### config.mk
export PLATFORM = ihp-sg13g2
export DESIGN_NAME = fetch_sequencer
export DESIGN_NICKNAME = d
export VERILOG_FILES = /design/src/rtl/fetch_sequencer.sv
export SDC_FILE = /design/constraint.sdc
export NUM_CORES = 1
export LEC_CHECK = 0
export BUFFER_PORTS_ARGS = -buffer_cell sg13g2_buf_2
export CELL_PAD_IN_SITES_DETAIL_PLACEMENT = 0
export CELL_PAD_IN_SITES_GLOBAL_PLACEMENT = 1
export CORE_ASPECT_RATIO = 1.25
export CORE_UTILIZATION = 30
export CTS_BUF_LIST = sg13g2_buf_4
export DETAILED_ROUTE_END_ITERATION = 6
export HOLD_SLACK_MARGIN = 0.1
export PLACE_DENSITY = 0.55
export RECOVER_POWER = 50
export SLEW_MARGIN = 20
export SYNTH_ARGS = -nofsm -noshare
export SYNTH_HDL_FRONTEND = slang
export SYNTH_SLANG_ARGS = --single-unit
export TNS_END_PERCENT = 30
### constraint.sdc
create_clock -name clk -period 2.1 [get_ports clk]
set_input_delay 0.42 -clock clk [delete_from_list [all_inputs] [get_ports clk]]
set_output_delay 0.42 -clock clk [all_outputs]
set_load 0.03 [all_outputs]
### src/rtl/fetch_sequencer.sv
// Instruction fetch sequencer: fetches one or two 16-bit words per instruction,
// issues them on a valid/ready handshake, and handles redirects and halt (SEQ_HALT_RESUME_EN).
module fetch_sequencer #(
    parameter int                ADDR_W   = 16,
    parameter logic [ADDR_W-1:0] RESET_PC = '0
) (
    input  logic              clk,
    input  logic              rst_n,
    output logic              mem_req,
    output logic [ADDR_W-1:0] mem_addr,
    input  logic              mem_ack,
    input  logic [15:0]       mem_rdata,
    output logic [15:0]       instr,
    input  logic              is_double_word,
    input  logic              is_halt,
    output logic [15:0]       imm,
    output logic              issue_valid,
    input  logic              issue_ready,
    output logic [ADDR_W-1:0] issue_pc,
    input  logic              redirect,
    input  logic [ADDR_W-1:0] redirect_pc,
    output logic              halted
);

    typedef enum logic [2:0] {
        S_FETCH_LO,
        S_CHECK,
        S_FETCH_HI,
        S_ISSUE,
        S_HALT
    } state_t;

    state_t            r_state, w_nxt;
    logic [ADDR_W-1:0] r_pc, w_pc;
    logic [ADDR_W-1:0] r_addr;
    logic [ADDR_W-1:0] r_issue_pc, w_issue_pc;
    logic [15:0]       r_instr, w_instr;
    logic [15:0]       r_imm, w_imm;
    logic              r_req, w_req;
    logic              r_flush, w_flush;
    logic              r_halted, w_halted;
    logic              w_ack;
    logic              w_load_addr;

    // An ack only counts while a request is actually outstanding.
    assign w_ack = r_req & mem_ack;

    always_ff @(posedge clk or negedge rst_n) begin
        if (!rst_n) r_state <= S_FETCH_LO;
        else        r_state <= w_nxt;
    end

    always_comb begin
        w_nxt      = r_state;
        w_pc       = r_pc;
        w_flush    = r_flush;
        w_instr    = r_instr;
        w_imm      = r_imm;
        w_issue_pc = r_issue_pc;
        w_halted   = r_halted;
        case (r_state)
            S_FETCH_LO, S_FETCH_HI: begin
                if (w_ack) begin
                    if (redirect) begin
                        w_pc    = redirect_pc;
                        w_flush = 1'b0;
                        w_nxt   = S_FETCH_LO;
                    end else if (r_flush) begin
                        w_flush = 1'b0;
                        w_nxt   = S_FETCH_LO;
                    end else if (r_state == S_FETCH_LO) begin
                        w_instr    = mem_rdata;
                        w_issue_pc = r_addr;
                        w_pc       = r_addr + ADDR_W'(2);
                        w_nxt      = S_CHECK;
                    end else begin
                        w_imm = mem_rdata;
                        w_pc  = r_addr + ADDR_W'(2);
                        w_nxt = S_ISSUE;
                    end
                end else if (redirect) begin
                    // Request in flight must complete untouched; its data is dropped.
                    w_pc    = redirect_pc;
                    w_flush = r_req;
                end
            end
            S_CHECK: begin
                if (redirect) begin
                    w_pc  = redirect_pc;
                    w_nxt = S_FETCH_LO;
                end else if (is_halt) begin
                    w_halted = 1'b1;
                    w_nxt    = S_HALT;
                end else if (is_double_word) begin
                    w_nxt = S_FETCH_HI;
                end else begin
                    w_imm = 16'h0000;
                    w_nxt = S_ISSUE;
                end
            end
            S_ISSUE: begin
                if (redirect) begin
                    w_pc  = redirect_pc;
                    w_nxt = S_FETCH_LO;
                end else if (issue_ready) begin
                    w_nxt = S_FETCH_LO;
                end
            end
            S_HALT: begin
`ifdef SEQ_HALT_RESUME_EN
                if (redirect) begin
                    w_halted = 1'b0;
                    w_pc     = redirect_pc;
                    w_nxt    = S_FETCH_LO;
                end
`endif
            end
            default: w_nxt = S_FETCH_LO;
        endcase
        w_pc[0] = 1'b0;
    end

    assign w_req = (w_nxt == S_FETCH_LO) || (w_nxt == S_FETCH_HI);
    // Address may only move when no request is pending or the pending one completes.
    assign w_load_addr = w_req && !(r_req && !w_ack);

    always_ff @(posedge clk or negedge rst_n) begin
        if (!rst_n) begin
            r_pc       <= RESET_PC;
            r_addr     <= RESET_PC;
            r_issue_pc <= RESET_PC;
            r_instr    <= 16'h0000;
            r_imm      <= 16'h0000;
            r_req      <= 1'b0;
            r_flush    <= 1'b0;
            r_halted   <= 1'b0;
        end else begin
            r_pc       <= w_pc;
            r_issue_pc <= w_issue_pc;
            r_instr    <= w_instr;
            r_imm      <= w_imm;
            r_req      <= w_req;
            r_flush    <= w_flush;
            r_halted   <= w_halted;
            if (w_load_addr) r_addr <= w_pc;
        end
    end

    assign mem_req     = r_req;
    assign mem_addr    = r_addr;
    assign instr       = r_instr;
    assign imm         = r_imm;
    assign issue_pc    = r_issue_pc;
    assign issue_valid = (r_state == S_ISSUE);
    assign halted      = r_halted;

endmodule

; Word level (Yosys, flattened, before mapping)
; Cells that the tools add are included.
[totals]
regBits = 83
input_bits = 39
out_inout_bits = 67
wordCells = 65
[op_classes]
addsub = 1
eq_ne = 12
mux = 25
n_bitwise = 3
reduce_logical = 15
[op_table]
columns = op, count
row1 = two-way mux 16 bit, 11
row2 = case mux 16 bit (2 select lines), 2
row3 = adder 16 x 2 -> 16 bit (second input constant), 1
row4 = two-way mux 3 bit, 5
row5 = != test 2 bit (second input constant), 7
row6 = case mux 3 bit (4 select lines), 1
row7 = == test 3 x 2 -> 1 bit (second input constant), 3
row8 = AND reduction 8 bit, 1
row9 = zero test 3 bit, 2
row10 = two-way mux 2 bit, 3
row11 = AND reduction 5 bit, 1
row12 = nonzero test 2 bit, 2
row13 = OR reduction 2 bit, 2
row14 = == test 3 x 1 -> 1 bit (second input constant), 1
row15 = == test 3 bit (second input constant), 1
row16 = two-way mux 1 bit, 3
row17 = AND reduction 3 bit, 1
row18 = logical AND 1 bit, 2
row19 = zero test 1 bit, 2
row20 = inverter 1 bit, 2
row21 = AND reduction 2 bit, 1
row22 = bitwise AND 1 bit, 1
row23 = logical OR 1 bit, 1

; Logic depth before layout (Yosys ltp)
; Gate-level depths: netlist of run 1.
[logic_depth]
word_depth = 9
ltp_mapped = 10
ltp_nobuf = 6

; Least setup slack after synthesis of run 1
; OpenSTA, ideal clock, no wires.
[synth_timing]
path_kind = input -> register
start = in redirect
end = reg r_issue_pc[1] (netlist: issue_pc[1])
setup_time_ns = 0.124
t_arrival_ns = 1.231
required_ns = 1.976
slack_ns = 0.745
stages = 6
n_path_buf = 1
path_cell_list = nand3b_1 nor2_1 nand2_1 nor2_2 buf_8 mux2_1
[synth_between]
elab_chain_len = 2
[synth_lines]
columns = element, line_no
row1 = "start, declared", 20  ; input logic redirect,
row2 = inverter 1 bit (no source line), -
row3 = AND reduction 5 bit (no source line), -
row4 = "end signal, assigned", 139  ; r_issue_pc <= w_issue_pc;
row5 = "end, declared", 36  ; logic [ADDR_W-1:0] r_issue_pc, w_issue_pc;
; No other way between the ends.
; A chain may end at the register's enable or synchronous reset.

; Worst setup path after layout of run 1
[layout_timing]
start = reg r_state[2]
end = reg r_addr[4] (netlist: mem_addr[4])
[layout_between]
elab_chain_len = 9
elab_cells_between_ends = 19
cone_classes = 5 x eq/ne / 8 x mux / 6 x reduce/logical
[layout_lines]
columns = element, line_no
row1 = "start, declared", 33  ; state_t r_state, w_nxt;
row2 = "start signal, assigned", 50  ; else r_state <= w_nxt;
row3 = zero test 3 bit, "61, 71"
row4 = two-way mux 2 bit, 71  ; end else if (r_state == S_FETCH_LO) begin
row5 = two-way mux 2 bit, 68  ; end else if (r_flush) begin
row6 = two-way mux 2 bit, 64  ; if (redirect) begin
row7 = two-way mux 3 bit, 63  ; if (w_ack) begin
row8 = case mux 3 bit (4 select lines) (*), 61  ; case (r_state)
row9 = == test 3 x 2 -> 1 bit or zero test 3 bit (tied branches), 123  ; assign w_req = (w_nxt == S_FETCH_LO) || (w_nxt == S_FETCH_HI);
row10 = logical OR 1 bit (*), 123
row11 = named net w_req, 39  ; logic r_req, w_req;
row12 = logical AND 1 bit (*), 125  ; assign w_load_addr = w_req && !(r_req && !w_ack);
row13 = "end signal, assigned", 145  ; if (w_load_addr) r_addr <= w_pc;
row14 = "end, declared", 35  ; logic [ADDR_W-1:0] r_addr;
; Mark *: on every way through the listed nets, which the timed path passes. The rest lies on a longest branch.

==> results of run 1 <==
-- stage by stage --
step	hold slack (ns)	power, mW	worst slack, ns	area (µm²)	cells
finish	0.2965	6.184	0.4814	8889	581
global route	0.2829	6.558	0.2935	8889	581
CTS	0.3045	6.308	0.5133	8949	581
detailed placement	0.2915	5.587	0.3106	8631	551
global placement	0.2723	5.564	0.3364	8631	551
floorplan	0.2958	4.895	0.7452	7682	423
-- cell families (layout without fill, tap and decap cells) --
| family | count (synthesis) | after routing | synth area share [%] |
|---|---|---|---|
| simple gates | 117 | 117 | 14.12 |
| compound gates | 112 | 112 | 14.76 |
| flops | 83 | 83 | 52.99 |
| buf+inv | 63 | 221 | 7.684 |
| mux | 35 | 35 | 8.275 |
| xor+xnor | 11 | 11 | 2.081 |
| other cells | 1 | 2 | 0.09458 |
-- power by group through the flow --
| stage | logic (mW) | registers (mW) | clock network (mW) |
|---|---|---|---|
| final | 2.09 | 3.38 | 0.705 |
| after CTS | 2.17 | 3.40 | 0.741 |
| after detailed placement | 2.16 | 3.43 | 0 |
| after global routing | 2.30 | 3.46 | 0.806 |
| after floorplan | 1.11 | 3.78 | 0 |
| after global placement | 2.15 | 3.41 | 0 |
-- worst min-delay path: stages (launching register included) --
cell and delay (ns):
dfrbpq_1 0.19, inv_1 0.04, o21ai_1 0.04
-- per-layer routing --
metal | GRT usage [%] | wire length, µm
Metal2 | 14.51 | 8865
Metal5 | 0 | 0
Metal4 | 0 | 115
Metal3 | 10.99 | 8551
-- cells in the final DEF (no fill, tap or decap), types with 9 or more instances in the layout --
cell / netlist / final
dfrbpq_1: 83 / 83
buf_2: 6 / 76
buf_1: 7 / 74
o21ai_1: 54 / 54
inv_1: 38 / 51
mux2_1: 35 / 35
a22oi_1: 28 / 28
nand2_1: 24 / 24
nor2_1: 19 / 19
buf_4: 3 / 19
a21oi_1: 16 / 16
nand2b_1: 12 / 12
or2_1: 12 / 12
nor3_1: 10 / 11
and2_1: 9 / 9
a221oi_1: 9 / 9
-- layout make-up --
| cell class | instances | area [µm²] | share of cell area, % |
|---|---|---|---|
| tie cells | 2 | 14.52 | 0.1633 |
| multi-input cells | 275 | 3005 | 33.80 |
| clock inverters | 13 | 70.76 | 0.7961 |
| inverters | 38 | 206.8 | 2.327 |
| flip-flops and latches | 83 | 4066 | 45.74 |
| repair buffers | 153 | 1279 | 14.39 |
| clock buffers | 17 | 246.8 | 2.776 |
-- final timing paths --
kind                       startpoint  cells after the start           end  slack [ns]
hold / removal                 halted                      2        halted        0.30
max in group asynchronous       rst_n                      3  mem_addr[14]        1.13
min in group asynchronous       rst_n                      1   issue_pc[6]        0.41
setup / recovery           r_state[2]                      6   mem_addr[4]        0.48
setup reg to reg           r_state[2]                      6   mem_addr[4]        0.48
hold reg to reg                halted                      2        halted        0.30
-- sequential cells by signal (all words and copies together) (netlist names) --
register	flops
imm	16
instr	16
issue_pc	15
mem_addr	15
r_pc	15
r_state	3
halted	1
mem_req	1
r_flush	1
==> metrics.txt, run 1 <==
max-capacitance violation count=0; TritonCTS Buffers=17; Routed WL per cell=30.18 µm; initial antenna violation count=0; via/cell ratio=6.053; Critical-path top delay cell=dfrbpq_1; share of layout cells above drive strength 1=17.56%; Synth Instances=roughly 420; Commonest cells post-synth=dfrbpq_1, o21ai_1, inv_1; initial drt markers=146; CP startpoint kind=register; Most used DFF post-synth=dfrbpq_1; P_int=roughly 4.2 mW; number of buffers added on ports=102; Hold Vio Cnt, Final=0; most frequent cell after synthesis=dfrbpq_1; Slew Limit Fails=0; Switching Power=between 1.5 and 2 mW; first-pass GRT wire length=26490 µm; area grow syn2layout=15.82%; core footprint=~25000 µm²; top cell type's share of synthesized area=52.99%; CTS H-Tree Depth=4; Tot GR Track Use=6.304%; chip height=213.8 µm; max-fanout violation count=1; drt first pass iters=5; total number of vias=~3500; Post-CTS Setup Inserts=0; RSZ-0062 raised after global routing=false; post_cts resized=0; Cell Chain, Critical Path=or2_1 -> nor3_1 -> a221oi_1 -> o21ai_1 -> buf_1 -> mux2_1; Final min period=1.619 ns; Clk Latency, worst-skew pair=0.29 ns; Die Wd=about 180 µm; Routed Antenna Nets=0; peak supply drop=0.007009 V; Root Driver=buf_4; largest net degree at the start of global routing=17; hold crit path type=reg -> reg; Final Core Density=between 30% and 40%; # diodes=0; clock buffer depth=2; leading area contributor after synthesis=dfrbpq_1; PwrDens=695.7 nW/µm²; kind of critical path=reg -> reg; Yosys warnings=1; Post-route DRC=0; Post-DP HPWL=14000 µm; Starting Density=about 31%; row count=46; Final nets=609; clock sinks=83; f_max=617.8 MHz; WP data arrival=1.79 ns; Clock Pin Slew Worst Setup and Hold Paths=~0.050 ns; Worst EP required=2.27 ns; grt ovf=0; die area=38070 µm²; synthesized cell area=7675 µm²; fillers=1629; Sw Share=32.03%; WL final=17530 µm; slowest stage delay, CP=0.28 ns; Worst Skew=0.008538 ns; num ports=~110; final cycle utilization of the critical path=between 70% and 80%; synth top area cells=dfrbpq_1, mux2_1, o21ai_1; Yosys reg bits=a little over 80; TritonCTS clock tree=done; CP bufs+invs=1; final-report setup violation count=0; vias in the first global route=roughly 3800; Critical Path End Type=register; worst slew pin tran=0.3068 ns; violated checks=max-fanout violations; power share of the clock group=11.4%; distinct cell type count after synthesis=34; crit-path leading delay family=simple AND/OR/NAND/NOR gates; placer congestion estimate=approximately 0.5; CP max FO=8; setup_tns=0 ns; worst rel slew slack=87.76%; # Taps=0; sequential area share after synthesis=52.99%; Sequential Power Share=a little over half; Comb pwr share=33.9%; Post-CTS Hold Fix Bufs=0; status=finished, violations left; Avg Cell Area, Syn=18.19 µm²; Lkg Pwr=just over 1000 nW
(Power assumes the default switching activity.)
==> run 2, diff against run 1 <==
--- a/config.mk
+++ b/config.mk
@@ -5,6 +5,7 @@
 export SDC_FILE = /design/constraint.sdc
 export NUM_CORES = 1
 export LEC_CHECK = 0
+export ABC_AREA = 1
 export BUFFER_PORTS_ARGS = -buffer_cell sg13g2_buf_2
 export CELL_PAD_IN_SITES_DETAIL_PLACEMENT = 0
 export CELL_PAD_IN_SITES_GLOBAL_PLACEMENT = 1
@@ -13,7 +14,7 @@
 export CTS_BUF_LIST = sg13g2_buf_4
 export DETAILED_ROUTE_END_ITERATION = 6
 export HOLD_SLACK_MARGIN = 0.1
-export PLACE_DENSITY = 0.55
+export PLACE_DENSITY = 0.6
 export RECOVER_POWER = 50
 export SLEW_MARGIN = 20
 export SYNTH_ARGS = -nofsm -noshare
==> constraint.sdc (replaced) <==
create_clock -name clk -period 1.35 [get_ports clk]
set_input_delay 0.27 -clock clk [delete_from_list [all_inputs] [get_ports clk]]
set_output_delay 0.27 -clock clk [all_outputs]
set_load 0.03 [all_outputs]
==> metrics.txt, run 2 <==
RR Endpoint=mem_addr[11]; Most used DFF post-synth=dfrbpq_1; share of layout cells above drive strength 1=21.41% (+3.9 points); fin cells=696 (+20%); Final Core Density=38.11% (+2.3 points); slowest stage delay, CP=0.20 ns (-0.08 ns); PwrDens=1073 nW/µm² (+54%); Root Driver=buf_4; Routed WL per cell=26.08 µm (-14%); f_max=655.3 MHz (+6.1%); synth top area cells=dfrbpq_1, nand2_1, o21ai_1; Final nets=724 (+19%); row count=46 (unchanged); Cells after DPL=662 (+20%); Post-CTS Hold Fix Bufs=0 (unchanged); leading area contributor after synthesis=dfrbpq_1; final cycle utilization of the critical path=113.0% (+36 points); initial antenna violation count=0 (unchanged); reg2reg setup slack=-0.18 ns (-0.66 ns); Commonest cells post-synth=nand2_1, o21ai_1, dfrbpq_1; Worst EP required=1.53 ns (-0.74 ns); hold slack=0.1677 ns (-0.1288 ns); Clock Pin Slew Worst Setup and Hold Paths=0.05 ns (about the same); initial drt markers=159 (+8.9%); TritonCTS clock tree=done; grt ovf=0 (unchanged); placed inst area=9005 µm² (+4.3%); final instance area=9321 µm² (+4.9%); vias in the first global route=4017 (+5.3%); Clk Latency, worst-skew pair=0.29 ns (about the same); simple-gate area share of the yosys netlist=21.45% (+7.3 points); total number of vias=3824 (+8.7%); Avg Cell Area, Syn=15.17 µm² (-17%); worst rel slew slack=85.30% (-2.5 points); CP max FO=3 (-5); clock buffer depth=2 (unchanged); drt first pass iters=4 (-1); kind of critical path=reg -> reg; WP data arrival=1.70 ns (-0.09 ns); peak supply drop=0.008928 V (+27%); post-synthesis xor/xnor area fraction=0.3883% (-1.7 points); Hold Vio Cnt, Final=0 (unchanged); CP startpoint kind=register; num ports=106 (unchanged); mux share of post-synthesis cell area=0% (-8.3 points); clock sinks=83 (unchanged); reg2reg start=mem_addr[1]; # Taps=0 (unchanged); Hold Path Cell Cnt=3 (+1); Power, Total=10.00 mW (+62%); most used cell, CP=nand2_1; hold crit path type=in -> reg; Die Wd=176.2 µm (-1.0%); synthesized cell area=7477 µm² (-2.6%); die area=37270 µm² (-2.1%); Synth Instances=493 (+17%); Lkg Pwr=974.3 nW (-5.1%); largest family of logic cells by synthesized area=simple AND/OR/NAND/NOR gates; TritonCTS Buffers=17 (unchanged); Slew Limit Fails=0 (unchanged); most frequent cell after synthesis=nand2_1; final-report setup violation count=14 (+14); status=finished, violations left; max-fanout violation count=1 (unchanged); Post-route DRC=0 (unchanged); top cell type's share of synthesized area=54.38% (+1.4 points); distinct cell type count after synthesis=27 (-21%); Post-DP HPWL=14520 µm (+3.7%); setup ws final=-0.1761 ns (-0.6576 ns); Worst Skew=0.007625 ns (-0.0009134 ns); area grow syn2layout=24.65%; chip height=211.5 µm (-1.1%); placer congestion estimate=0.4908 (-2.4%); first-pass GRT wire length=27690 µm (+4.5%); Starting Density=30.58% (-0.39 points); max-capacitance violation count=0 (unchanged); CTS H-Tree Depth=4 (unchanged); WL final=18150 µm (+3.5%); Tot GR Track Use=6.667% (+0.36 points); commonest non-fill, non-tap cell in the layout=nand2_1; worst r2r path cells=15 (+9); Hold EP=instr[2]; Critical-path top delay cell=dfrbpq_2; # diodes=0 (unchanged); commonest cells after routing, fill and taps aside=nand2_1, buf_2, buf_1; via/cell ratio=5.494 (-9.2%); Cell Chain, Critical Path=nand2_2 -> nor3_2 -> nand4_1 -> buf_2 -> nor3_2 -> buf_1 -> buf_2 -> nand2_1 -> xnor2_1 -> o21ai_1 -> nand3_1 -> nand2_1 -> nand3_1 -> nand2_1 -> o21ai_1; violated checks=max-fanout violations, negative setup slack; Yosys warnings=1 (unchanged); HP Start=mem_rdata[2]; Yosys reg bits=83 (unchanged); RSZ-0062 raised after global routing=true; worst slew pin tran=0.3685 ns (+0.06170 ns); core footprint=24450 µm² (-1.3%); post-synthesis compound-gate area fraction=16.03% (+1.3 points); Final min period=1.526 ns (-0.09242 ns); Routed Antenna Nets=0 (unchanged); largest net degree at the start of global routing=17 (unchanged); number of buffers added on ports=102 (unchanged); Critical Path End Type=register; sequential area share after synthesis=54.38% (+1.4 points)
[run 2: repair_timing]
item	in CTS	in global routing
setup buffers	1	3
pin swaps	1	0
gates resized for setup	1	6
endpoints found under the setup margin	21	39
[run 2: worst max-delay path: cells and delay by family, from the launching register on]
kind                      cells  cell delay, ns
AOI/OAI and AO/OA             2            0.13
xor gates and xnor gates      1            0.10
buffers and inverters         3            0.28
DFF                           1            0.20
and+or+nand+nor               9            0.71
[run 2: routing by layer]
| metal | global-route usage (%) | wire length (µm) | up-vias | share of wire, % |
|---|---|---|---|---|
| Metal5 | 0 | 0 | - | 0 |
| Metal4 | 0.2530 | 420 | 0 | 2.3 |
| Metal3 | 10.85 | 8269 | 52 | 46 |
| Metal2 | 16.12 | 9464 | 1686 | 52 |
| Metal1 | - | - | 2086 | - |
[run 2: how the worst max path moves through the flow]
stage                      startpoint           end  slack [ns]  depth (start not counted)
final                     mem_addr[1]  mem_addr[11]       -0.18                         15
after global routing      mem_addr[1]  mem_addr[15]       -0.33                         17
after CTS                 mem_addr[1]  mem_addr[15]       -0.21                         17
after detailed placement  mem_addr[1]  mem_addr[14]       -0.21                         15
after global placement    mem_addr[1]  mem_addr[14]       -0.20                         15
after floorplan           mem_addr[1]  mem_addr[14]       -0.21                         14
[run 2: cells by family (layout without fill, tap and decap cells)]
| kind of cell | count (synthesis) | in the layout |
|---|---|---|
| AO/OA/AOI/OAI | 128 | 128 |
| XOR/XNOR | 2 | 2 |
| buffers and inverters | 82 | 284 |
| flip-flops | 83 | 83 |
| other | 1 | 2 |
| AND/OR/NAND/NOR | 197 | 197 |
[run 2: layout make-up]
type,count,area (µm²)
tie,2,14.52
clock buffer,17,246.8
clock inverter,13,70.76
timing repair buffer,197,1758
inverter,57,315.7
sequential,83,4075
fill,1649,15130
multi-input combinational,327,2840
[run 2: power breakdown]
group | switching [mW] | internal (mW) | total (mW)
combinational | 2.37 | 1.31 | 3.68
sequential | 0.394 | 4.84 | 5.24
clock | 0.601 | 0.489 | 1.09
[run 2: per-stage QoR]
| stage | setup WS (ns) | setup TNS, ns |
|---|---|---|
| 2_1_floorplan | -0.2127 | -1.411 |
| 5_1_grt | -0.3290 | -5.722 |
| 3_5_place_dp | -0.2149 | -1.891 |
| 4_1_cts | -0.2112 | -1.683 |
| 3_3_place_gp | -0.2024 | -1.611 |
| 6_report | -0.1761 | -1.572 |
==> run 3, diff against run 2 <==
--- a/config.mk
+++ b/config.mk
@@ -5,7 +5,7 @@
 export SDC_FILE = /design/constraint.sdc
 export NUM_CORES = 1
 export LEC_CHECK = 0
-export ABC_AREA = 1
+export ABC_AREA = 0
 export BUFFER_PORTS_ARGS = -buffer_cell sg13g2_buf_2
 export CELL_PAD_IN_SITES_DETAIL_PLACEMENT = 0
 export CELL_PAD_IN_SITES_GLOBAL_PLACEMENT = 1
@@ -14,7 +14,7 @@
 export CTS_BUF_LIST = sg13g2_buf_4
 export DETAILED_ROUTE_END_ITERATION = 6
 export HOLD_SLACK_MARGIN = 0.1
-export PLACE_DENSITY = 0.6
+export PLACE_DENSITY = 0.58
 export RECOVER_POWER = 50
 export SLEW_MARGIN = 20
 export SYNTH_ARGS = -nofsm -noshare
==> metrics.txt, run 3 (synthesis gave the netlist of run 1 again) <==
share of layout cells above drive strength 1=20.90% (-0.50 points); f_max=788.7 MHz (+20%); clock sinks=83 (unchanged); Hold Vio Cnt, Final=0 (unchanged); drt first pass iters=4 (unchanged); Comb pwr share=37.4% (+0.6 points); first-pass GRT wire length=27890 µm (+0.73%); total number of vias=3753 (-1.9%); Starting Density=30.96% (+0.39 points); grt ovf=0 (unchanged); Final min period=1.268 ns (-0.2582 ns); num ports=106 (unchanged); peak supply drop=0.01262 V (+41%); Slew Limit Fails=0 (unchanged); die area=38070 µm² (+2.2%); area grow syn2layout=24.52%; placed inst area=9244 µm² (+2.7%); Sw Share=32.03% (-1.6 points); Post-DP HPWL=14570 µm (+0.32%); max-capacitance violation count=0 (unchanged); setup ws final=0.08209 ns (+0.2582 ns); RSZ-0062 raised after global routing=false; core footprint=24790 µm² (+1.4%); worst slew pin tran=0.2719 ns (-0.09661 ns); CTS H-Tree Depth=4 (unchanged); Tot GR Track Use=6.567% (-0.10 points); worst rel slew slack=89.15% (+3.9 points); Die Wd=178.1 µm (+1.1%); fin cells=641 (-7.9%); Cells after DPL=605 (-8.6%); # diodes=0 (unchanged); Post-CTS Hold Fix Bufs=0 (unchanged); TritonCTS clock tree=done; Switching Power=3.229 mW (-4.0%); Critical Path End Type=register; final cycle utilization of the critical path=93.92% (-19 points); WP data arrival=1.44 ns (-0.26 ns); status=finished, violations left; Worst EP required=1.53 ns (about the same); placer congestion estimate=0.5031 (+2.5%); P_int=6.852 mW (+3.2%); setup_tns=0 ns (+1.572 ns); WL final=18550 µm (+2.2%); final instance area=9556 µm² (+2.5%); CP max FO=5 (+2); Root Driver=buf_4; initial drt markers=173 (+8.8%); vias in the first global route=3947 (-1.7%); hold crit path type=in -> reg; TritonCTS Buffers=17 (unchanged); largest net degree at the start of global routing=17 (unchanged); Worst Skew=0.01121 ns (+0.003585 ns); Clk Latency, worst-skew pair=0.30 ns (about the same); PwrDens=1055 nW/µm² (-1.7%); Post-route DRC=0 (unchanged); Final Core Density=38.55% (+0.44 points); power share of the clock group=10.9% (about the same); # Taps=0 (unchanged); initial antenna violation count=0 (unchanged); Routed Antenna Nets=0 (unchanged); commonest non-fill, non-tap cell in the layout=buf_1; pre-CTS setup slack=-0.05443 ns (+0.1604 ns); clock buffer depth=2 (unchanged); max-fanout violation count=1 (unchanged); kind of critical path=reg -> reg; Sequential Power Share=51.7% (-0.6 points); commonest cells after routing, fill and taps aside=buf_1, buf_2, dfrbpq_1; Clock Pin Slew Worst Setup and Hold Paths=0.06 ns (about the same); violated checks=max-fanout violations; via/cell ratio=5.855 (+6.6%); row count=46 (unchanged); Lkg Pwr=993.1 nW (+1.9%); Final nets=669 (-7.6%); chip height=213.8 µm (+1.1%); CP startpoint kind=register; hold slack=0.1762 ns (+0.008443 ns); number of buffers added on ports=102 (unchanged); Power, Total=10.08 mW (+0.77%); final-report setup violation count=0 (-14); Routed WL per cell=28.94 µm (+11%)
==> run 3: final timing paths <==
kind                          endpoint         start  slack, ns  cells past startpoint
max                        mem_addr[1]    r_state[2]       0.08                      8
min                           instr[4]  mem_rdata[4]       0.18                      2
max reg2reg                mem_addr[1]    r_state[2]       0.08                      8
min reg2reg                     halted        halted       0.29                      2
max in group asynchronous     instr[2]         rst_n       0.47                      3
min in group asynchronous      r_pc[6]         rst_n       0.32                      1
==> run 3: final cells by class <==
cell class                      instances  area (µm²)
Multi-Input combinational cell        275        3021
Sequential cell                        83        4079
Clock inverter                         13       70.76
Inverter                               38       206.8
Clock buffer                           17       246.8
Timing Repair Buffer                  213        1918
Fill cell                            1623       15230
Tie cell                                2       14.52
==> run 3: repair_timing <==
item | CTS | global route
endpoints found under the setup margin | 1 | 25
hold endpoints to repair | 0 | 0
gates resized for setup | 2 | 10
setup buffers | 0 | 6
gates cloned | 0 | 0
pin swaps | 0 | 7
==> run 3: layer usage <==
layer / GRT usage [%] / wire length, µm / up-vias
Metal5: 0 / 0 / -
Metal4: 0 / 167 / 0
Metal3: 11.04 / 8766 / 46
Metal2: 15.64 / 9613 / 1742
Metal1: - / - / 1965
==> run 3: worst max-delay path, stage by stage, from the launching register on <==
cell and delay (ns):
dfrbpq_2 0.21, buf_1 0.09, or2_1 0.13, buf_1 0.15, or2_1 0.19, nor2_1 0.07, a21oi_1 0.04, o21ai_1 0.14
mux2_1 0.13
==> run 3: power by group through the flow <==
stage	Sequential [mW]	Combinational (mW)	Clock [mW]
final	5.21	3.77	1.10
after global routing	5.31	4.11	1.24
after CTS	5.21	3.85	1.15
after detailed placement	5.25	3.82	0
after global placement	5.23	3.78	0
after floorplan	5.88	1.73	0
